This design was run with modified .lib files in place of the original ASAP7 PDK's. Gate delays, capacitances and power were changed (see the excerpt below), so these are not the results of the original ASAP7. The PDK's .lef, .gds and wire RC files are unchanged.

[config.mk]
export PLATFORM = asap7
export DESIGN_NAME = seg_scan_ctrl
export DESIGN_NICKNAME = d
export VERILOG_FILES = /design/src/rtl/seg_scan_ctrl_pkg.sv /design/src/rtl/seg_scan_ctrl_dec7seg.sv /design/src/rtl/seg_scan_ctrl.sv
export SDC_FILE = /design/constraint.sdc
export NUM_CORES = 1
export LEC_CHECK = 0
export BC_NLDM_LIB_FILES = /design/modified/asap7sc7p5t_AO_RVT_FF_nldm_211120.lib /design/modified/asap7sc7p5t_INVBUF_RVT_FF_nldm_220122.lib /design/modified/asap7sc7p5t_OA_RVT_FF_nldm_211120.lib /design/modified/asap7sc7p5t_SIMPLE_RVT_FF_nldm_211120.lib /design/modified/asap7sc7p5t_SEQ_RVT_FF_nldm_220123.lib
export BUFFER_PORTS_ARGS = -buffer_cell BUFx4_ASAP7_75t_R
export CAP_MARGIN = 20
export CORE_ASPECT_RATIO = 2
export CORE_MARGIN = 2
export CORE_UTILIZATION = 40
export CORNER = BC
export CTS_CLUSTER_DIAMETER = 30
export DETAILED_ROUTE_END_ITERATION = 12
export SETUP_SLACK_MARGIN = 10.0
export SKIP_CTS_REPAIR_TIMING = 1
export SYNTH_ARGS = -nofsm -noshare
export SYNTH_HDL_FRONTEND = slang
export SYNTH_SLANG_ARGS = --single-unit
[constraint.sdc]
# times in ps, capacitances in fF
create_clock -name clk -period 360 [get_ports clk]
set_clock_uncertainty 20 [all_clocks]
set_input_delay 54 -clock clk [delete_from_list [all_inputs] [get_ports clk]]
set_output_delay 54 -clock clk [all_outputs]
set_load 1 [all_outputs]
[src/rtl/seg_scan_ctrl_pkg.sv]
// Shared definitions for the 7-segment scan controller: register map,
// CTRL bit positions and the all-dark segment pattern.
package seg_scan_ctrl_pkg;

  typedef enum logic [1:0] {
    ADDR_DIGITS = 2'd0,
    ADDR_BLANK  = 2'd1,
    ADDR_CTRL   = 2'd2,
    ADDR_RSVD   = 2'd3
  } reg_addr_e;

  localparam int CTRL_EN  = 0;
  localparam int CTRL_LZS = 1;

  localparam logic [6:0] SEG_OFF  = 7'h7F;
  localparam logic [1:0] CTRL_RST = 2'b01;

endpackage

[src/rtl/seg_scan_ctrl_dec7seg.sv]
// Hex nibble to active-low 7-segment pattern for common-anode digits,
// bit0 = a through bit6 = g.
module dec7seg (
  input  logic [3:0] nibble,
  output logic [6:0] seg
);

  always_comb begin
    seg = 7'h7F;
    unique case (nibble)
      4'h0: seg = 7'h40;
      4'h1: seg = 7'h79;
      4'h2: seg = 7'h24;
      4'h3: seg = 7'h30;
      4'h4: seg = 7'h19;
      4'h5: seg = 7'h12;
      4'h6: seg = 7'h02;
      4'h7: seg = 7'h78;
      4'h8: seg = 7'h00;
      4'h9: seg = 7'h10;
      4'hA: seg = 7'h08;
      4'hB: seg = 7'h03;
      4'hC: seg = 7'h46;
      4'hD: seg = 7'h21;
      4'hE: seg = 7'h06;
      4'hF: seg = 7'h0E;
      default: seg = 7'h7F;
    endcase
  end

endmodule

[src/rtl/seg_scan_ctrl.sv]
// Time-multiplexed 7-segment scan controller with a small store-path
// register file, per-digit blanking, leading-zero suppression and dead time.
module seg_scan_ctrl
  import seg_scan_ctrl_pkg::*;
#(
  parameter int NUM_DIGITS = 4,
  parameter int SCAN_DIV   = 50000,
  parameter int BLANK_CYC  = 16
) (
  input  logic                  clk,
  input  logic                  rst,
  input  logic                  wr_en,
  input  logic [1:0]            wr_addr,
  input  logic [31:0]           wr_data,
  input  logic [1:0]            rd_addr,
  output logic [31:0]           rd_data,
  output logic [6:0]            seg,
  output logic [NUM_DIGITS-1:0] an
);

  localparam int PW = (SCAN_DIV > 1) ? $clog2(SCAN_DIV) : 1;
  localparam int IW = (NUM_DIGITS > 1) ? $clog2(NUM_DIGITS) : 1;
  localparam int DW = 4 * NUM_DIGITS;

  logic [DW-1:0]         digits_q, digits_d;
  logic [NUM_DIGITS-1:0] blank_q, blank_d;
  logic [1:0]            ctrl_q, ctrl_d;
  logic [PW-1:0]         presc_q, presc_d;
  logic [IW-1:0]         idx_q, idx_d;
  logic [6:0]            seg_q, seg_d;
  logic [NUM_DIGITS-1:0] an_q, an_d;

  logic [3:0] sel_nib;
  logic       sel_blank;
  logic       sel_lz;
  logic       zero_run;
  logic       dark;
  logic       in_dead;
  logic       scan_en;
  logic [6:0] dec_seg;
  logic       wr_data_unused;

  assign wr_data_unused = &{1'b0, wr_data};
  assign scan_en        = ctrl_q[CTRL_EN];

  // Register file writes
  always_comb begin
    digits_d = digits_q;
    blank_d  = blank_q;
    ctrl_d   = ctrl_q;
    if (wr_en) begin
      case (wr_addr)
        ADDR_DIGITS: digits_d = wr_data[DW-1:0];
        ADDR_BLANK:  blank_d  = wr_data[NUM_DIGITS-1:0];
        ADDR_CTRL:   ctrl_d   = wr_data[1:0];
        default:     ;
      endcase
    end
  end

  always_comb begin
    rd_data = '0;
    case (rd_addr)
      ADDR_DIGITS: rd_data[DW-1:0]         = digits_q;
      ADDR_BLANK:  rd_data[NUM_DIGITS-1:0] = blank_q;
      ADDR_CTRL:   rd_data[1:0]            = ctrl_q;
      default:     ;
    endcase
  end

  // Prescaler and digit index; both parked at zero while disabled
  always_comb begin
    presc_d = presc_q;
    idx_d   = idx_q;
    if (!scan_en) begin
      presc_d = '0;
      idx_d   = '0;
    end else if (presc_q == PW'(SCAN_DIV - 1)) begin
      presc_d = '0;
      idx_d   = (idx_q == IW'(NUM_DIGITS - 1)) ? '0 : idx_q + 1'b1;
    end else begin
      presc_d = presc_q + 1'b1;
    end
  end

  // Digit select; zero_run tracks whether every nibble from i upward is zero
  always_comb begin
    sel_nib   = '0;
    sel_blank = 1'b0;
    sel_lz    = 1'b0;
    zero_run  = 1'b1;
    for (int i = NUM_DIGITS - 1; i >= 0; i--) begin
      zero_run = zero_run && (digits_q[4*i +: 4] == 4'h0);
      if (idx_q == IW'(i)) begin
        sel_nib   = digits_q[4*i +: 4];
        sel_blank = blank_q[i];
        sel_lz    = zero_run && (i != 0);
      end
    end
  end

  dec7seg u_dec7seg (
    .nibble (sel_nib),
    .seg    (dec_seg)
  );

  assign dark    = sel_blank || (ctrl_q[CTRL_LZS] && sel_lz);
  assign in_dead = (presc_q < PW'(BLANK_CYC));

  // A dark digit keeps its anode driven; only the segments are blanked
  always_comb begin
    seg_d = SEG_OFF;
    an_d  = '1;
    if (scan_en && !in_dead) begin
      for (int i = 0; i < NUM_DIGITS; i++) begin
        an_d[i] = (idx_q != IW'(i));
      end
      if (!dark) seg_d = dec_seg;
    end
  end

  always_ff @(posedge clk or posedge rst) begin
    if (rst) begin
      digits_q <= '0;
      blank_q  <= '0;
      ctrl_q   <= CTRL_RST;
      presc_q  <= '0;
      idx_q    <= '0;
      seg_q    <= SEG_OFF;
      an_q     <= '1;
    end else begin
      digits_q <= digits_d;
      blank_q  <= blank_d;
      ctrl_q   <= ctrl_d;
      presc_q  <= presc_d;
      idx_q    <= idx_d;
      seg_q    <= seg_d;
      an_q     <= an_d;
    end
  end

  assign seg = seg_q;
  assign an  = an_q;

endmodule
[asap7_excerpts/config.mk]
# From asap7/config.mk (excerpt)
# The design's config.mk overrides what is set with ?=.
export DONT_USE_CELLS          = *x1p*_ASAP7* *xp*_ASAP7*
export DONT_USE_CELLS          += SDF* ICG*
export IO_PLACER_H             ?= M4
export IO_PLACER_V             ?= M5
export MIN_ROUTING_LAYER       ?= M2
export MIN_CLK_ROUTING_LAYER   ?= M4
export MAX_ROUTING_LAYER       ?= M7
[asap7_excerpts/tech.lef]
# From asap7/lef/asap7_tech_1x_201209.lef (excerpt)
LAYER M1
  TYPE ROUTING ;
  DIRECTION VERTICAL ;
  PITCH 0.036 ;
  WIDTH 0.018 ;
END M1
LAYER M2
  TYPE ROUTING ;
  DIRECTION HORIZONTAL ;
  WIDTH 0.018 ;
  PITCH 0.045 0.036 ;
END M2
LAYER M3
  TYPE ROUTING ;
  DIRECTION VERTICAL ;
  PITCH 0.036 ;
  WIDTH 0.018 ;
END M3
LAYER M4
  TYPE ROUTING ;
  DIRECTION HORIZONTAL ;
  PITCH 0.048 ;
  WIDTH 0.024 ;
END M4
LAYER M5
  TYPE ROUTING ;
  DIRECTION VERTICAL ;
  PITCH 0.048 ;
  WIDTH 0.024 ;
END M5
LAYER M6
  TYPE ROUTING ;
  DIRECTION HORIZONTAL ;
  PITCH 0.064 ;
  WIDTH 0.032 ;
END M6
LAYER M7
  TYPE ROUTING ;
  DIRECTION VERTICAL ;
  PITCH 0.064 ;
  WIDTH 0.032 ;
  TYPE ROUTING ;
  DIRECTION VERTICAL ;
END M7
# From asap7/lef/asap7sc7p5t_28_R_1x_220121a.lef (excerpt)
SITE asap7sc7p5t
  CLASS CORE ;
  SIZE 0.054 BY 0.270 ;
END asap7sc7p5t
[asap7_excerpts/setRC.tcl]
# From asap7/setRC.tcl (excerpt)
# kohm/um and fF/um, for estimates until the routed wires are extracted.
set_layer_rc -layer M2 -resistance 4.62311E-02 -capacitance 1.84542E-01
set_layer_rc -layer M3 -resistance 3.63251E-02 -capacitance 1.53955E-01
set_layer_rc -layer M4 -resistance 2.03083E-02 -capacitance 1.89434E-01
set_layer_rc -layer M5 -resistance 1.93005E-02 -capacitance 1.71593E-01
set_layer_rc -layer M6 -resistance 1.18619E-02 -capacitance 1.76146E-01
set_layer_rc -layer M7 -resistance 1.25311E-02 -capacitance 1.47030E-01
set_wire_rc -signal -resistance 3.23151E-02 -capacitance 1.73323E-01
set_wire_rc -clock -resistance 5.13971E-02 -capacitance 1.44549E-01
[asap7_excerpts/modified/cells.lib]
/* Modified .lib (not the original ASAP7 values) */
/* Excerpt of the modified library that the flow read. It holds, for a selection of cell families,
   the type with the most total area after synthesis (run 1). Some cells of the worst setup path
   after synthesis (run 1) are included. Some of that path's arcs have their delay table, with only
   the index points near the path's slews and loads. The other tables are samples, cut to their
   first index points. Units and nominal conditions, the same in each file, are given once. Other
   cells, attributes and tables are omitted. */
/* /design/modified/asap7sc7p5t_AO_RVT_FF_nldm_211120.lib (modified) */
library (asap7sc7p5t_AO_RVT_FF_nldm_211120) {
  delay_model : table_lookup;
  capacitive_load_unit (1,ff);
  leakage_power_unit : "1pW";
  time_unit : "1ps";
  voltage_unit : "1V";
  nom_voltage : 0.77;
  lu_table_template (delay_template_7x7_x1) {
    variable_1 : input_net_transition;
    variable_2 : total_output_net_capacitance;
  }
  cell (AO211x2_ASAP7_75t_R) {
    area : 0.23328;
    leakage_power () {
      value : 212.051;
    }
    pin (Y) {
      direction : output;
      function : "(A1 * A2) + (B) + (C)";
      max_capacitance : 92.16;
      timing () {
        related_pin : "A1";
        timing_sense : positive_unate;
        timing_type : combinational;
        cell_rise (delay_template_7x7_x1) {
          index_1 ("5, 10, 20");
          index_2 ("1.44, 2.88");
          values ( \
            "14.465, 16.3629", \
            "15.368, 17.2753", \
            "17.4528, 19.3389" \
          );
        }
      }
    }
    pin (A1) {
      direction : input;
      capacitance : 1.01902;
    }
    pin (A2) {
      direction : input;
      capacitance : 0.965618;
    }
    pin (B) {
      direction : input;
      capacitance : 0.92186;
    }
    pin (C) {
      direction : input;
      capacitance : 0.962946;
    }
  }
}
/* /design/modified/asap7sc7p5t_INVBUF_RVT_FF_nldm_220122.lib (modified) */
library (asap7sc7p5t_INVBUF_RVT_FF_nldm_211120) {
  lu_table_template (delay_template_7x7_x1) {
    variable_1 : input_net_transition;
    variable_2 : total_output_net_capacitance;
  }
  cell (BUFx2_ASAP7_75t_R) {
    area : 0.0729;
    leakage_power () {
      value : 193.962;
    }
    pin (Y) {
      direction : output;
      function : "A";
      max_capacitance : 92.16;
      timing () {
        related_pin : "A";
        timing_sense : positive_unate;
        timing_type : combinational;
        cell_rise (delay_template_7x7_x1) {
          index_1 ("5, 10");
          index_2 ("1.44, 2.88, 5.76");
          values ( \
            "10.7797, 12.7225, 16.1674", \
            "12.075, 14.0128, 17.4598" \
          );
        }
      }
    }
    pin (A) {
      direction : input;
      capacitance : 0.519338;
    }
  }
  cell (INVx1_ASAP7_75t_R) {
    area : 0.04374;
    leakage_power () {
      value : 58.383;
    }
    pin (Y) {
      direction : output;
      function : "!A";
      max_capacitance : 46.08;
      timing () {
        related_pin : "A";
        timing_sense : negative_unate;
        timing_type : combinational;
        cell_rise (delay_template_7x7_x1) {
          index_1 ("5, 10, 20");
          index_2 ("0.72, 1.44, 2.88");
          values ( \
            "3.91253, 5.40021, 8.31334", \
            "5.02593, 6.66703, 9.56703", \
            "6.60162, 8.7815, 12.2165" \
          );
        }
      }
    }
    pin (A) {
      direction : input;
      capacitance : 0.683716;
    }
  }
}
/* /design/modified/asap7sc7p5t_OA_RVT_FF_nldm_211120.lib (modified) */
library (asap7sc7p5t_OA_RVT_FF_nldm_211120) {
  lu_table_template (delay_template_7x7_x1) {
    variable_1 : input_net_transition;
    variable_2 : total_output_net_capacitance;
  }
  power_lut_template (power_template_7x7_x1) {
    variable_1 : input_transition_time;
    variable_2 : total_output_net_capacitance;
  }
  cell (OA21x2_ASAP7_75t_R) {
    area : 0.10206;
    leakage_power () {
      value : 195.348;
    }
    pin (Y) {
      direction : output;
      function : "(A1 * B) + (A2 * B)";
      max_capacitance : 92.16;
      timing () {
        related_pin : "A1";
        timing_sense : positive_unate;
        timing_type : combinational;
        cell_rise (delay_template_7x7_x1) {
          index_1 ("5, 10");
          index_2 ("1.44, 2.88, 5.76");
          values ( \
            "13.0975, 15.2166, 18.8466", \
            "14.3213, 16.441, 20.0681" \
          );
        }
      }
      internal_power () {
        related_pin : "B";
        when : "(!A1 * A2)";
        rise_power (power_template_7x7_x1) {
          index_1 ("5, 10, 20");
          index_2 ("1.44, 2.88");
          values ( \
            "0.192357, 0.201259", \
            "0.18713, 0.195441", \
            "0.182917, 0.188864" \
          );
        }
      }
    }
    pin (A1) {
      direction : input;
      capacitance : 0.704927;
    }
    pin (A2) {
      direction : input;
      capacitance : 0.739279;
    }
    pin (B) {
      direction : input;
      capacitance : 0.725406;
    }
  }
}
/* /design/modified/asap7sc7p5t_SIMPLE_RVT_FF_nldm_211120.lib (modified) */
library (asap7sc7p5t_SIMPLE_RVT_FF_nldm_250407) {
  lu_table_template (delay_template_7x7) {
    variable_1 : input_net_transition;
    variable_2 : total_output_net_capacitance;
  }
  power_lut_template (power_template_7x7) {
    variable_1 : input_transition_time;
    variable_2 : total_output_net_capacitance;
  }
  cell (AND2x2_ASAP7_75t_R) {
    area : 0.08748;
    cell_leakage_power : 224.818;
    leakage_power () {
      value : 224.818;
    }
    pin (Y) {
      direction : output;
      function : "(A * B)";
      max_capacitance : 92.16;
    }
    pin (A) {
      direction : input;
      capacitance : 0.508974;
    }
    pin (B) {
      direction : input;
      capacitance : 0.51931;
    }
  }
  cell (AND2x4_ASAP7_75t_R) {
    area : 0.1458;
    pin (Y) {
      direction : output;
      function : "(A * B)";
      max_capacitance : 184.32;
      timing () {
        related_pin : "B";
        timing_sense : positive_unate;
        timing_type : combinational;
        cell_rise (delay_template_7x7) {
          index_1 ("5, 10");
          index_2 ("2.88, 5.76");
          values ( \
            "14.6112, 17.207", \
            "16.1266, 18.7183" \
          );
        }
      }
    }
    pin (A) {
      direction : input;
      capacitance : 1.01546;
    }
    pin (B) {
      direction : input;
      capacitance : 0.97857;
    }
  }
  cell (MAJx2_ASAP7_75t_R) {
    area : 0.13122;
    cell_leakage_power : 174.746;
    leakage_power () {
      value : 174.746;
    }
    pin (Y) {
      direction : output;
      function : "(A * B) + (A * C) + (B * C)";
      max_capacitance : 92.16;
      timing () {
        related_pin : "A";
        timing_sense : positive_unate;
        timing_type : combinational;
        cell_rise (delay_template_7x7) {
          index_1 ("5, 10");
          index_2 ("1.44, 2.88");
          values ( \
            "11.3871, 13.1489", \
            "12.3768, 14.1358" \
          );
        }
      }
    }
    pin (A) {
      direction : input;
      capacitance : 0.772304;
    }
    pin (B) {
      direction : input;
      capacitance : 1.46332;
    }
    pin (C) {
      direction : input;
      capacitance : 1.26016;
    }
  }
  cell (NAND2x1_ASAP7_75t_R) {
    area : 0.08748;
    cell_leakage_power : 138.013;
    leakage_power () {
      value : 138.013;
    }
    pin (Y) {
      direction : output;
      function : "(!A) + (!B)";
      max_capacitance : 46.08;
      timing () {
        related_pin : "A";
        timing_sense : negative_unate;
        timing_type : combinational;
        cell_rise (delay_template_7x7) {
          index_1 ("5, 10, 20");
          index_2 ("0.72, 1.44, 2.88");
          values ( \
            "6.82435, 8.58634, 12.0114", \
            "8.2667, 10.0392, 13.4876", \
            "10.819, 12.928, 16.5123" \
          );
        }
      }
      internal_power () {
        related_pin : "B";
        rise_power (power_template_7x7) {
          index_1 ("5, 10, 20");
          index_2 ("0.72, 1.44");
          values ( \
            "0.170935, 0.186887", \
            "0.155903, 0.169743", \
            "0.150588, 0.158868" \
          );
        }
      }
    }
    pin (A) {
      direction : input;
      capacitance : 1.30557;
    }
    pin (B) {
      direction : input;
      capacitance : 1.30747;
    }
  }
  cell (NOR2x1_ASAP7_75t_R) {
    area : 0.08748;
    cell_leakage_power : 122.939;
    leakage_power () {
      value : 122.939;
    }
    pin (Y) {
      direction : output;
      function : "(!A * !B)";
      max_capacitance : 46.08;
      timing () {
        related_pin : "A";
        timing_sense : negative_unate;
        timing_type : combinational;
        cell_rise (delay_template_7x7) {
          index_1 ("5, 10, 20");
          index_2 ("0.72, 1.44, 2.88");
          values ( \
            "5.56019, 7.10824, 10.136", \
            "6.55892, 8.15638, 11.1993", \
            "7.8456, 9.75021, 13.1314" \
          );
        }
      }
    }
    pin (A) {
      direction : input;
      capacitance : 1.1657;
    }
    pin (B) {
      direction : input;
      capacitance : 1.18148;
    }
  }
  cell (OR3x1_ASAP7_75t_R) {
    area : 0.08748;
    cell_leakage_power : 115.763;
    leakage_power () {
      value : 115.763;
    }
    pin (Y) {
      direction : output;
      function : "(A) + (B) + (C)";
      max_capacitance : 46.08;
    }
    pin (A) {
      direction : input;
      capacitance : 0.653695;
    }
    pin (B) {
      direction : input;
      capacitance : 0.613187;
    }
    pin (C) {
      direction : input;
      capacitance : 0.646268;
    }
  }
  cell (OR3x2_ASAP7_75t_R) {
    area : 0.10206;
    pin (Y) {
      direction : output;
      function : "(A) + (B) + (C)";
      max_capacitance : 92.16;
      timing () {
        related_pin : "A";
        timing_sense : positive_unate;
        timing_type : combinational;
        cell_fall (delay_template_7x7) {
          index_1 ("10, 20");
          index_2 ("2.88, 5.76");
          values ( \
            "20.1508, 23.6977", \
            "22.2841, 25.8254" \
          );
        }
      }
    }
    pin (A) {
      direction : input;
      capacitance : 0.654571;
    }
    pin (B) {
      direction : input;
      capacitance : 0.613134;
    }
    pin (C) {
      direction : input;
      capacitance : 0.643408;
    }
  }
  cell (OR4x2_ASAP7_75t_R) {
    area : 0.11664;
    pin (Y) {
      direction : output;
      function : "(A) + (B) + (C) + (D)";
      max_capacitance : 92.16;
      timing () {
        related_pin : "D";
        timing_sense : positive_unate;
        timing_type : combinational;
        cell_fall (delay_template_7x7) {
          index_1 ("20, 40");
          index_2 ("1.44, 2.88, 5.76, 11.52");
          values ( \
            "25.4085, 27.8656, 31.7985, 38.2434", \
            "27.3844, 29.8404, 33.7771, 40.2323" \
          );
        }
      }
    }
    pin (A) {
      direction : input;
      capacitance : 0.656953;
    }
    pin (B) {
      direction : input;
      capacitance : 0.61397;
    }
    pin (C) {
      direction : input;
      capacitance : 0.611683;
    }
    pin (D) {
      direction : input;
      capacitance : 0.629715;
    }
  }
  cell (OR5x1_ASAP7_75t_R) {
    area : 0.11664;
    pin (Y) {
      direction : output;
      function : "(A) + (B) + (C) + (D) + (E)";
      max_capacitance : 46.08;
      timing () {
        related_pin : "E";
        timing_sense : positive_unate;
        timing_type : combinational;
        cell_fall (delay_template_7x7) {
          index_1 ("5, 10, 20, 40");
          index_2 ("1.44, 2.88");
          values ( \
            "26.0125, 29.8762", \
            "26.6333, 30.5052", \
            "27.726, 31.5925", \
            "29.5204, 33.3908" \
          );
        }
      }
    }
    pin (A) {
      direction : input;
      capacitance : 0.56734;
    }
    pin (B) {
      direction : input;
      capacitance : 0.522478;
    }
    pin (C) {
      direction : input;
      capacitance : 0.520474;
    }
    pin (D) {
      direction : input;
      capacitance : 0.52088;
    }
    pin (E) {
      direction : input;
      capacitance : 0.561649;
    }
  }
  cell (TIEHIx1_ASAP7_75t_R) {
    area : 0.04374;
    cell_leakage_power : 1.34916;
    leakage_power () {
      value : 1.34916;
    }
    pin (H) {
      direction : output;
      function : "1";
    }
  }
  cell (XOR2x2_ASAP7_75t_R) {
    area : 0.16038;
    cell_leakage_power : 375.374;
    leakage_power () {
      value : 375.374;
    }
    pin (Y) {
      direction : output;
      function : "(A * !B) + (!A * B)";
      max_capacitance : 92.16;
      timing () {
        related_pin : "B";
        timing_sense : non_unate;
        timing_type : combinational;
        cell_rise (delay_template_7x7) {
          index_1 ("10, 20, 40");
          index_2 ("1.44, 2.88, 5.76");
          values ( \
            "20.3137, 22.4142, 25.9895", \
            "22.6818, 24.7806, 28.3577", \
            "26.2249, 28.3142, 31.8867" \
          );
        }
      }
    }
    pin (A) {
      direction : input;
      capacitance : 0.846452;
    }
    pin (B) {
      direction : input;
      capacitance : 0.919479;
    }
  }
}
/* /design/modified/asap7sc7p5t_SEQ_RVT_FF_nldm_220123.lib (modified) */
library (asap7sc7p5t_SEQ_RVT_FF_nldm_220123) {
  lu_table_template (delay_template_7x7) {
    variable_1 : input_net_transition;
    variable_2 : total_output_net_capacitance;
  }
  power_lut_template (passive_power_template_7x1) {
    variable_1 : input_transition_time;
  }
  cell (DFFASRHQNx1_ASAP7_75t_R) {
    area : 0.37908;
    leakage_power () {
      value : 331.768;
    }
    pin (QN) {
      direction : output;
      function : "IQN";
      max_capacitance : 46.08;
      timing () {
        related_pin : "CLK";
        timing_sense : non_unate;
        timing_type : rising_edge;
        cell_fall (delay_template_7x7) {
          index_1 ("5, 10, 20");
          index_2 ("1.44, 2.88, 5.76, 11.52");
          values ( \
            "42.8671, 49.562, 59.7733, 76.2412", \
            "44.4966, 51.1922, 61.4004, 77.8677", \
            "47.4603, 54.165, 64.3738, 80.8383" \
          );
        }
      }
    }
    pin (CLK) {
      direction : input;
      capacitance : 0.603782;
      internal_power () {
        when : "(!D * !RESETN * !SETN * !QN)";
        rise_power (passive_power_template_7x1) {
          index_1 ("5, 10");
          values ( \
            "0.197355, 0.194499" \
          );
        }
      }
    }
    pin (D) {
      direction : input;
      capacitance : 0.748115;
    }
    pin (RESETN) {
      direction : input;
      capacitance : 0.963491;
    }
    pin (SETN) {
      direction : input;
      capacitance : 1.39735;
    }
    ff (IQN,IQNN) {
      clear : "!SETN";
      clocked_on : "CLK";
      next_state : "!D";
      preset : "!RESETN";
    }
  }
}
(results with the modified .lib)
# The excerpt's cells in the synthesized netlist (run 1)
# cell_type count total_area_um2
set synth_cells_by_type {}
lappend synth_cells_by_type {DFFASRHQNx1 51 19.333}
lappend synth_cells_by_type {NAND2x1 36 3.149}
lappend synth_cells_by_type {OA21x2 24 2.449}
lappend synth_cells_by_type {BUFx2 30 2.187}
lappend synth_cells_by_type {AO211x2 8 1.866}
lappend synth_cells_by_type {AND2x2 20 1.750}
lappend synth_cells_by_type {NOR2x1 13 1.137}
lappend synth_cells_by_type {OR3x1 13 1.137}
lappend synth_cells_by_type {INVx1 24 1.050}
lappend synth_cells_by_type {XOR2x2 5 0.802}
lappend synth_cells_by_type {AND2x4 2 0.292}
lappend synth_cells_by_type {OR3x2 2 0.204}
lappend synth_cells_by_type {MAJx2 1 0.131}
lappend synth_cells_by_type {OR4x2 1 0.117}
lappend synth_cells_by_type {OR5x1 1 0.117}
lappend synth_cells_by_type {TIEHIx1 1 0.044}
lappend synth_cells_by_type {{other types (23)} 75 8.748}
lappend synth_cells_by_type {{all cells} 307 44.513}

# Cell delays on the worst setup path before layout (run 1)
# No wires, ideal clock.
dict set report synth_launch {
  path_kind {reg2reg}
  launch_clk_at_ps 0.0
}
# cell_type arc edges in_slew_ps load_fF cell_delay_ps t_out_ps
set synth_arcs {}
lappend synth_arcs {DFFASRHQNx1 CLK->QN rise->fall 0.0 3.91 51.6 51.6}
lappend synth_arcs {OR4x2 D->Y fall->fall 33.6 4.94 32.0 83.6}
lappend synth_arcs {OR3x2 A->Y fall->fall 16.0 3.89 22.7 106.3}
lappend synth_arcs {OR5x1 E->Y fall->fall 12.3 1.48 27.0 133.3}
lappend synth_arcs {XOR2x2 B->Y fall->rise 11.8 0.98 20.1 153.4}
lappend synth_arcs {AND2x4 B->Y rise->rise 6.2 0.75 13.1 166.5}
dict set report synth_path_end {
  arrival_ps 166.5
  required_ps 324.6
  setup_slack_ps 158.1
}

(results with the modified .lib)
==> flow_summary_export.csv, run 1 <==
group,metric,value,unit
status,status,"finished, final reports clean",
route,m2Wirelength,266,um
placement,dp_slack,127,ps
power,leakagePower,0.0558,uW
clock_tree,htree_levels,2,
clock_tree,cts_buffers,5,
floorplan,io_pins,82,
timing,fin_crit,240,ps
route,wl_m3,527,um
timing,fmax,4170,MHz
layout,num_antenna_cells,0,
yosys,yosys.area.top_type,"DFFASRHQNx1",
placement,dpl_cell_area,53.1,um^2
worst_setup_path,critPathTopFamily,"flip-flops",
worst_hold_path,worstHoldEndpoint,"digits_q[14]$_DFFE_PP0P_",
worst_setup_path,end_kind,"primary output",
worst_setup_path,critPathRequiredTime,286,ps
floorplan,die_x,11.5,um
timing,slew_viol_final,0,
yosys,syn_avg_cell_area,0.145,um^2
route,ant_nets,0,
clock_tree,clock_sinks,51,
clock_tree,root_buffer,"BUFx4",
timing,rsz0062_at_grt,"false",
worst_setup_path,slowest_delay,65,ps
worst_setup_path,regToRegSetupSlack,124,ps
yosys,synth_area_leaders,"DFFASRHQNx1, NAND2x1, OA21x2",
worst_setup_path,start_kind,"flop",
power,peakVddDrop,0.00244,V
worst_setup_path,worstPathMaxFanout,5,
route,wl,914,um
worst_hold_path,whs_path_depth,2,
timing,fin_tns_setup,0,ps
layout,drive_above_1_share,35.7,%
route,vias,2941,
worst_setup_path,path_cells,"AND2x2 -> AO21x1 -> OAI22x1 -> BUFx4",
layout,final_area,54.2,um^2
yosys,synth_cell_types,39,
worst_hold_path,min_from,"wr_data[14]",
timing,post-route-period-util,66.6,%
worst_setup_path,timing.rr.end,"seg[2]$_DFF_PP1_",
layout,finalCoreUtilization,50.3,%
route,vias_per_cell,5.81,
worst_hold_path,min_path_type,"in -> reg",
timing,setup_viol,0,
route,wl_per_cell,1.81,um
yosys,syn-instance-count,307,
placement,place.gp.congestion,0.614,
placement,port-buffer-count,49,
timing,setup_ws,120,ps
route,dr.pass1.iters,4,
route,wl_m4,56,um
yosys,synth_top_area_share,43.4,%
yosys,yosys_warnings,1,
floorplan,coreArea,108,um^2
global_routing,grt.overflow.total,0,
yosys,ys_seq_area_share,43.4,%
timing,tightest_slew,108,ps
timing,max_slew_margin,66.3,%
global_routing,grt_pass1_wl,1420,um
floorplan,rows,54,
worst_setup_path,crit_arrival,166,ps
layout,finalNetCount,436,
timing,hold_viol,0,
global_routing,track_usage,5.09,%
global_routing,grt_max_degree,40,
yosys,ys_ff_latch,51,
yosys,synth_area,44.5,um^2
clock_tree,clkLatencyLatePin,38,ps
placement,place_hpwl,746,um
worst_setup_path,reg2reg_depth,5,
floorplan,dieArea,217,um^2
clock_tree,cts.clk_slew.worst_paths,20,ps
power,power.density,7820,nW/um^2
floorplan,die_y,18.9,um
worst_setup_path,critPathSlowestCell,"DFFASRHQNx1",
worst_setup_path,timing.rr.start,"idx_q[0]$_DFFE_PP0P_",
route,drc,0,
layout,area_growth,21.8,%
run,cap_violations,0,
clock_tree,cts_buffer_depth,2,
floorplan,initial_utilization,41.3,%
global_routing,grt_pass1_vias,2810,
clock_tree,tritoncts,"done",
worst_setup_path,worst-path-buf-inv,1,
route,drt-initial-drc-count,69,
worst_setup_path,crit_type,"reg -> out",
sequential cells by signal, summed over array words and instances, names as in the netlist:
signal	count
an	4
seg	7
presc_q	16
digits_q	16
ctrl_q	2
blank_q	4
idx_q	2
routing by layer:
| metal | global-route usage [%] | up-vias | share of wire, % |
|---|---|---|---|
| M1 | - | 1137 | - |
| M2 | 7.92 | 1608 | 29 |
| M3 | 12.3 | 142 | 58 |
| M4 | 1.68 | 54 | 6.1 |
| M5 | 2.56 | 0 | 7.0 |
| M6 | 0 | 0 | 0 |
| M7 | 0 | - | 0 |
power by group:
group	switching (uW)	total (uW)	internal, uW
Clock	79.4	141	61.5
Sequential	32.8	149	116
Combinational	69.1	134	65.0
Total	181	424	242
per-stage QoR:
stage                     cells  hold WS (ps)  power (uW)
after floorplan             372          27.7         261
after global placement      498          30.4         285
after detailed placement    498          30.7         286
after CTS                   506          6.77         427
after global routing        506          5.65         441
final                       506          7.60         424
layout make-up:
class / instances / area [um^2]
Inverter: 25 / 1.14
Clock buffer: 7 / 0.977
Timing Repair Buffer: 51 / 5.23
Sequential cell: 51 / 19.3
Tap cell: 108 / 3.15
Tie cell: 67 / 2.93
Multi-Input combinational cell: 196 / 21.4
Clock inverter: 1 / 0.102
Fill cell: 638 / 53.6
synth_stat cells (all sizes together):
master,count
TIELO,1
OAI21,4
BUF,33
NOR2,14
XNOR2,3
XOR2,5
OAI22,2
OR4,4
AND4,7
OA211,9
INV,25
TIEHI,1
NAND2,37
AO211,8
AND2,22
OR5,1
OA21,24
AND3,13
AND5,3
AO221,5
AOI211,5
DFFASRHQN,51
MAJ,1
AO21,8
OR2,4
OR3,16
AOI22,1
worst reg2reg max path: cells and delay by family (launching register included):
family | cells | stage delay (ps)
flops | 1 | 91
buf+inv | 1 | 25
compound gates | 1 | 18
simple gates | 3 | 79
worst max-delay path by stage:
stage	start	endpoint	slack, ps	depth (start not counted)
after floorplan	rst	an[0]$_DFF_PP1_	149	1
after global placement	idx_q[0]$_DFFE_PP0P_	seg[2]$_DFF_PP1_	127	5
after detailed placement	idx_q[0]$_DFFE_PP0P_	seg[2]$_DFF_PP1_	127	5
after CTS	ctrl_q[0]$_DFFE_PP1P_	rd_data[0]	117	4
after global routing	ctrl_q[0]$_DFFE_PP1P_	rd_data[0]	114	4
final	ctrl_q[0]$_DFFE_PP1P_	rd_data[0]	120	4
kinds of logic after synthesis:
| family | share of synthesized area [%] |
|---|---|
| simple gates | 25.5 |
| flops | 43.4 |
| buf+inv | 8.39 |
| compound gates | 19.3 |
| other cells | 0.197 |
| xor+xnor | 2.92 |
| fa+ha+maj | 0.295 |
cells in the final DEF, fill, tap and decap left out, types with 7 or more instances in the layout:
| cell | Yosys | layout |
|---|---|---|
| AND3x1 | 12 | 12 |
| OA21x2 | 24 | 24 |
| NAND2x1 | 36 | 36 |
| AND2x2 | 20 | 20 |
| INVx1 | 24 | 24 |
| BUFx4 | 0 | 54 |
| OR3x1 | 13 | 13 |
| DFFASRHQNx1 | 51 | 51 |
| TIELOx1 | 1 | 16 |
| AND4x1 | 7 | 7 |
| TIEHIx1 | 1 | 51 |
| OA211x2 | 9 | 9 |
| NOR2x1 | 13 | 13 |
| AO21x1 | 8 | 8 |
| AO211x2 | 8 | 8 |
Power figures use the tool's default switching activity.
==> run 2: changes to the inputs <==
ABC_AREA = 1   (was not set)
PLACE_DENSITY = 0.65   (was not set)
clock period = 220 ps   (was 360 ps; I/O delays follow)
(results with the modified .lib)
==> run 2 against run 1 <==
Against the previous run:
- flip-flop and latch count did not move
- first-iteration DRC count shrank 22%
- critical endpoint is now seg[0]$_DFF_PP1_
- hold slack lost 6.6 ps
- critical path depth increased by 5
- count of clock-buffer cells in the layout stayed put
==> flow_summary_export.csv, run 2 <==
group,metric,value,unit
placement,place.gp.congestion,0.547,
power,p_clk_share,27.6,%
timing,fin_crit,202,ps
worst_setup_path,critPathSlowestCell,"DFFASRHQNx1",
worst_setup_path,reg2reg_depth,9,
timing,fin_tns_setup,0,ps
layout,final_area,61.3,um^2
route,wl_per_cell,1.54,um
route,vias_per_cell,5.26,
floorplan,initial_utilization,41.0,%
power,leakagePower,0.0651,uW
route,dr.pass1.iters,4,
yosys,ys_ff_latch,51,
worst_setup_path,critPathTopFamily,"simple AND/OR/NAND/NOR gates",
floorplan,rows,56,
yosys,ys_seq_area_share,41.0,%
power,peakVddDrop,0.00601,V
placement,place_hpwl,800,um
clock_tree,tritoncts,"done",
power,power.density,16900,nW/um^2
status,status,"finished, final reports clean",
timing,setup_viol,0,
yosys,yosys.area.top_type,"DFFASRHQNx1",
power,swShare,53.5,%
worst_setup_path,slowest_delay,46,ps
clock_tree,cts_buffers,5,
global_routing,grt_pass1_vias,3198,
worst_setup_path,worst-path-buf-inv,2,
layout,area_growth,30.0,%
yosys,synth.most_common_cell,"NOR2x1",
worst_setup_path,worstPathMaxFanout,11,
timing,setup_ws,18.2,ps
clock_tree,clock_sinks,51,
worst_setup_path,regToRegSetupSlack,18,ps
yosys,yosys-top-cells-count,"NOR2x1, INVx1, DFFASRHQNx1, NAND2x1, AO21x1",
worst_setup_path,timing.rr.start,"idx_q[0]$_DFFE_PP0P_",
yosys,syn_avg_cell_area,0.127,um^2
route,vias,3310,
worst_setup_path,start_kind,"flop",
layout,finalNetCount,555,
placement,port-buffer-count,49,
layout,drive_above_1_share,27.5,%
timing,max_slew_margin,78.8,%
timing,rsz0062_at_grt,"false",
floorplan,die_x,11.7,um
layout,final_cell_mix,"NOR2x1, INVx1, BUFx4, DFFASRHQNx1, TIEHIx1",
worst_setup_path,path_cells,"BUFx6f -> NAND2x2 -> NOR2x1 -> NOR2x2 -> INVx2 -> NOR2x2 -> NAND2x1 -> AO21x1 -> NAND2x1",
floorplan,coreArea,115,um^2
timing,hold_viol,0,
global_routing,track_usage,5.21,%
clock_tree,root_buffer,"BUFx4",
worst_setup_path,end_kind,"flop",
worst_hold_path,min_path_type,"in -> async",
yosys,async_flop_share,100,%
yosys,ys.flop_type,"DFFASRHQNx1",
global_routing,grt_pass1_wl,1540,um
power,p_int,483,uW
route,drt-initial-drc-count,54,
yosys,synth_cell_types,29,
global_routing,grt_max_degree,23,
yosys,yosys_warnings,1,
yosys,syn-instance-count,373,
timing,slew_viol_final,0,
run,cap_violations,0,
clock_tree,htree_levels,2,
worst_setup_path,crit_arrival,206,ps
clock_tree,clkLatencyLatePin,39,ps
yosys,synth_area_leaders,"DFFASRHQNx1, NOR2x1, NAND2x1",
power,p_comb_share,51.1,%
timing,post-route-period-util,91.7,%
global_routing,grt.overflow.total,0,
yosys,synth_top_area_share,41.0,%
floorplan,io_pins,82,
layout,num_antenna_cells,0,
worst_setup_path,crit_type,"reg -> reg",
layout,mostFrequentLayoutCell,"NOR2x1",
timing,tightest_slew,67.8,ps
placement,dp_slack,23.1,ps
layout,finalCoreUtilization,53.3,%
worst_setup_path,timing.rr.end,"seg[0]$_DFF_PP1_",
placement,dpl_cell_area,57.1,um^2
power,seq_power_share,21.3,%
route,ant_nets,0,
timing,fmax,4950,MHz
yosys,synth_area,47.2,um^2
floorplan,die_y,19.4,um
route,drc,0,
clock_tree,cts.clk_slew.worst_paths,21,ps
power,p_switching,556,uW
clock_tree,cts_buffer_depth,2,
floorplan,dieArea,226,um^2
worst_setup_path,critPathRequiredTime,224,ps
route,wl,969,um
[run 2: cell types whose count changed after synthesis, moves of 8 or more]
cell | before | now
OR3x1 | 13 | 2
AOI21x1 | 0 | 24
INVx1 | 24 | 63
OA211x2 | 9 | 0
AO211x2 | 8 | 0
NOR2x1 | 13 | 68
OA21x2 | 24 | 4
NOR3x1 | 0 | 10
AO21x1 | 8 | 32
[run 2: stage by stage]
stage | hold slack (ps) | std cells | total power (uW)
floorplan | 11.8 | 438 | 682
global placement | 22.3 | 584 | 738
detailed placement | 23.0 | 584 | 744
CTS | -19.1 | 592 | 1030
global route | 0.297 | 629 | 1080
finish | 0.949 | 629 | 1040
[run 2: layout make-up]
cell class / count / area (um^2)
multi-input combinational: 223 / 22.1
timing repair buffer: 98 / 8.97
sequential: 51 / 19.3
fill: 674 / 53.8
clock buffer: 7 / 1.39
tap: 112 / 3.27
inverter: 70 / 3.30
clock inverter: 1 / 0.102
tie: 67 / 2.93
[run 2: how the worst max path moves through the flow]
stage | startpoint | endpoint | slack (ps) | depth (start not counted)
floorplan | idx_q[0]$_DFFE_PP0P_ | seg[5]$_DFF_PP1_ | 27 | 8
detailed placement | idx_q[0]$_DFFE_PP0P_ | seg[5]$_DFF_PP1_ | 23 | 8
global route | idx_q[0]$_DFFE_PP0P_ | seg[5]$_DFF_PP1_ | 13 | 8
CTS | ctrl_q[0]$_DFFE_PP1P_ | rd_data[0] | 5 | 4
finish | idx_q[0]$_DFFE_PP0P_ | seg[0]$_DFF_PP1_ | 18 | 9
global placement | idx_q[0]$_DFFE_PP0P_ | seg[5]$_DFF_PP1_ | 26 | 8
[run 2: routing by layer]
metal,track usage (%),wire length [um]
M4,1.66,59
M3,12.7,572
M7,0,0
M6,0,0
M5,2.05,47
M2,8.61,291
[run 2: worst register-to-register path: cells and delay by family (launching register included)]
family | cells | stage delay (ps)
and+or+nand+nor | 6 | 85
DFF | 1 | 46
AOI/OAI and AO/OA | 1 | 14
buffers and inverters | 2 | 24
[run 2: logic make-up after synthesis]
logic type / Yosys count / synth area share, %
AOI/OAI and AO/OA: 69 / 15.2
xor gates and xnor gates: 1 / 0.340
buffers and inverters: 97 / 12.1
DFF: 51 / 41.0
other: 2 / 0.185
and+or+nand+nor: 153 / 31.2
[run 2: power groups by stage]
stage                     Sequential [uW]  Combinational (uW)  Clock [uW]
after detailed placement              228                 517           0
after global placement                227                 511           0
after floorplan                       224                 458           0
after global routing                  224                 561         299
final                                 221                 531         287
after CTS                             223                 518         291
==> run 3: changes to the inputs <==
ABC_AREA = not set   (was 1)
PLACE_DENSITY = 0.66   (was 0.65)
(results with the modified .lib)
==> run 3 against run 2 <==
Against the previous run:
- global-route usage hardly changed
- critical path type unchanged
- fmax is 0.86% lower
- clock power is 21% lower
- critical path depth is 3 lower
- design area is 5.3% lower
- flip-flop and latch count stayed put
==> flow_summary_export.csv, run 3 (synthesized netlist as in run 1, its figures left out) <==
group,metric,value,unit
route,drc,0,
route,wl,952,um
layout,mostFrequentLayoutCell,"BUFx4",
power,p_comb_share,35.0,%
worst_setup_path,crit_start,"idx_q[0]$_DFFE_PP0P_",
clock_tree,root_buffer,"BUFx4",
power,peakVddDrop,0.00452,V
floorplan,coreArea,108,um^2
clock_tree,htree_levels,2,
power,p_clk_share,31.9,%
floorplan,dieArea,217,um^2
layout,finalCoreUtilization,53.9,%
worst_setup_path,critPathTopFamily,"flip-flops",
timing,post-route-period-util,92.5,%
worst_setup_path,end_kind,"flop",
power,power.density,12300,nW/um^2
global_routing,grt.overflow.total,0,
timing,setup_viol,0,
worst_setup_path,worstPathMaxFanout,17,
floorplan,io_pins,82,
power,swShare,41.8,%
worst_setup_path,slowest_delay,53,ps
worst_hold_path,min_path_type,"in -> reg",
power,design_power_total,715,uW
worst_setup_path,start_kind,"flop",
worst_setup_path,path_cells,"BUFx6f -> INVx4 -> AND5x1 -> OA211x2 -> OR4x1 -> AO221x1",
status,status,"finished, final reports clean",
timing,fin_tns_setup,0,ps
layout,num_antenna_cells,0,
timing,setup_ws,16.4,ps
global_routing,grt_max_degree,52,
clock_tree,clkLatencyLatePin,38,ps
timing,rsz0062_at_grt,"false",
worst_hold_path,min_from,"wr_addr[0]",
timing,tightest_slew,85.2,ps
clock_tree,tritoncts,"done",
timing,fmax,4910,MHz
power,p_switching,299,uW
timing,slew_viol_final,0,
clock_tree,clock_sinks,51,
worst_setup_path,critPathSlowestCell,"DFFASRHQNx1",
timing,hold_viol,0,
power,p_int,416,uW
layout,final_cell_mix,"BUFx4, DFFASRHQNx1, TIEHIx1, NAND2x1, BUFx2",
floorplan,initial_utilization,41.3,%
global_routing,grt_pass1_vias,2981,
worst_setup_path,crit_type,"reg -> reg",
route,wl_per_cell,1.72,um
worst_setup_path,crit_arrival,208,ps
placement,place.gp.congestion,0.600,
placement,port-buffer-count,49,
floorplan,rows,54,
route,ant_nets,0,
placement,dp_slack,21.7,ps
layout,area_growth,30.6,%
placement,place_hpwl,747,um
clock_tree,cts.clk_slew.worst_paths,19,ps
clock_tree,cts_buffer_depth,2,
clock_tree,cts_buffers,5,
layout,drive_above_1_share,42.7,%
power,seq_power_share,33.1,%
route,vias,3178,
timing,fin_crit,204,ps
layout,finalNetCount,485,
floorplan,die_x,11.5,um
layout,multiInputGateArea,21.4,um^2
floorplan,die_y,18.9,um
run,cap_violations,0,
worst_setup_path,worst-path-buf-inv,2,
worst_setup_path,critPathRequiredTime,224,ps
timing,max_slew_margin,73.4,%
layout,nFillCells,600,
layout,regArea,19.3,um^2
route,drt-initial-drc-count,63,
route,dr.pass1.iters,4,
global_routing,track_usage,5.19,%
timing,timing.hold.ws,2.87,ps
worst_setup_path,timing.rr.start,"idx_q[0]$_DFFE_PP0P_",
global_routing,grt_pass1_wl,1470,um
route,vias_per_cell,5.73,
power,leakagePower,0.0642,uW
-- run 3: cell types whose count changed in the layout (fill, tap and decap cells not counted), sizes merged, moves of 5 or more --
cell and delta:
OA21 +20, AO21 -25, AO211 +8, OR3 +14
NOR2 -61, AND4 +7, OA211 +9, AOI211 +5
AOI21 -24, AND2 +9, INV -46, NOR3 -10
-- run 3: worst register-to-register path, stage delays in order, from the launching register on --
cell,delay (ps)
DFFASRHQNx1,53
BUFx6f,19
INVx4,15
AND5x1,34
OA211x2,17
OR4x1,17
AO221x1,16
-- run 3: cell type report --
type	count	area share [%]
multi-input combinational	196	36.8
sequential	51	33.3
timing repair buffer	100	15.7
tap	108	5.42
tie	67	5.04
inverter	25	1.96
clock buffer	8	1.83
-- run 3: metrics by stage --
stage                     std cells  area (um^2)
final                           555         58.1
after global routing            555         58.1
after CTS                       521         55.6
after detailed placement        513         54.6
after global placement          513         54.6
after floorplan                 372         47.4
-- run 3: final timing paths --
| check | to | slack, ps | cells after the start |
|---|---|---|---|
| worst max register to register | seg[6]$_DFF_PP1_ | 16 | 6 |
| max in group asynchronous | ctrl_q[0]$_DFFE_PP1P_ | 116 | 5 |
| worst max-delay path | seg[6]$_DFF_PP1_ | 16 | 6 |
| min in group asynchronous | digits_q[9]$_DFFE_PP0P_ | 11 | 5 |
| worst min-delay path | ctrl_q[0]$_DFFE_PP1P_ | 3 | 4 |
| worst min register to register | ctrl_q[1]$_DFFE_PP0P_ | 31 | 2 |
-- run 3: power groups by stage --
stage          sequential, uW  clock (uW)  combinational [uW]
6_report                  237         228                 251
2_1_floorplan             234           0                 192
4_1_cts                   237         230                 239
5_1_grt                   239         241                 263
3_3_place_gp              240           0                 235
3_5_place_dp              241           0                 238
-- run 3: routing by layer --
layer | global-route usage (%) | wire [um]
M2 | 8.16 | 279
M3 | 12.9 | 556
M4 | 1.59 | 57
M5 | 2.23 | 59
M6 | 0 | 0
M7 | 0 | 0
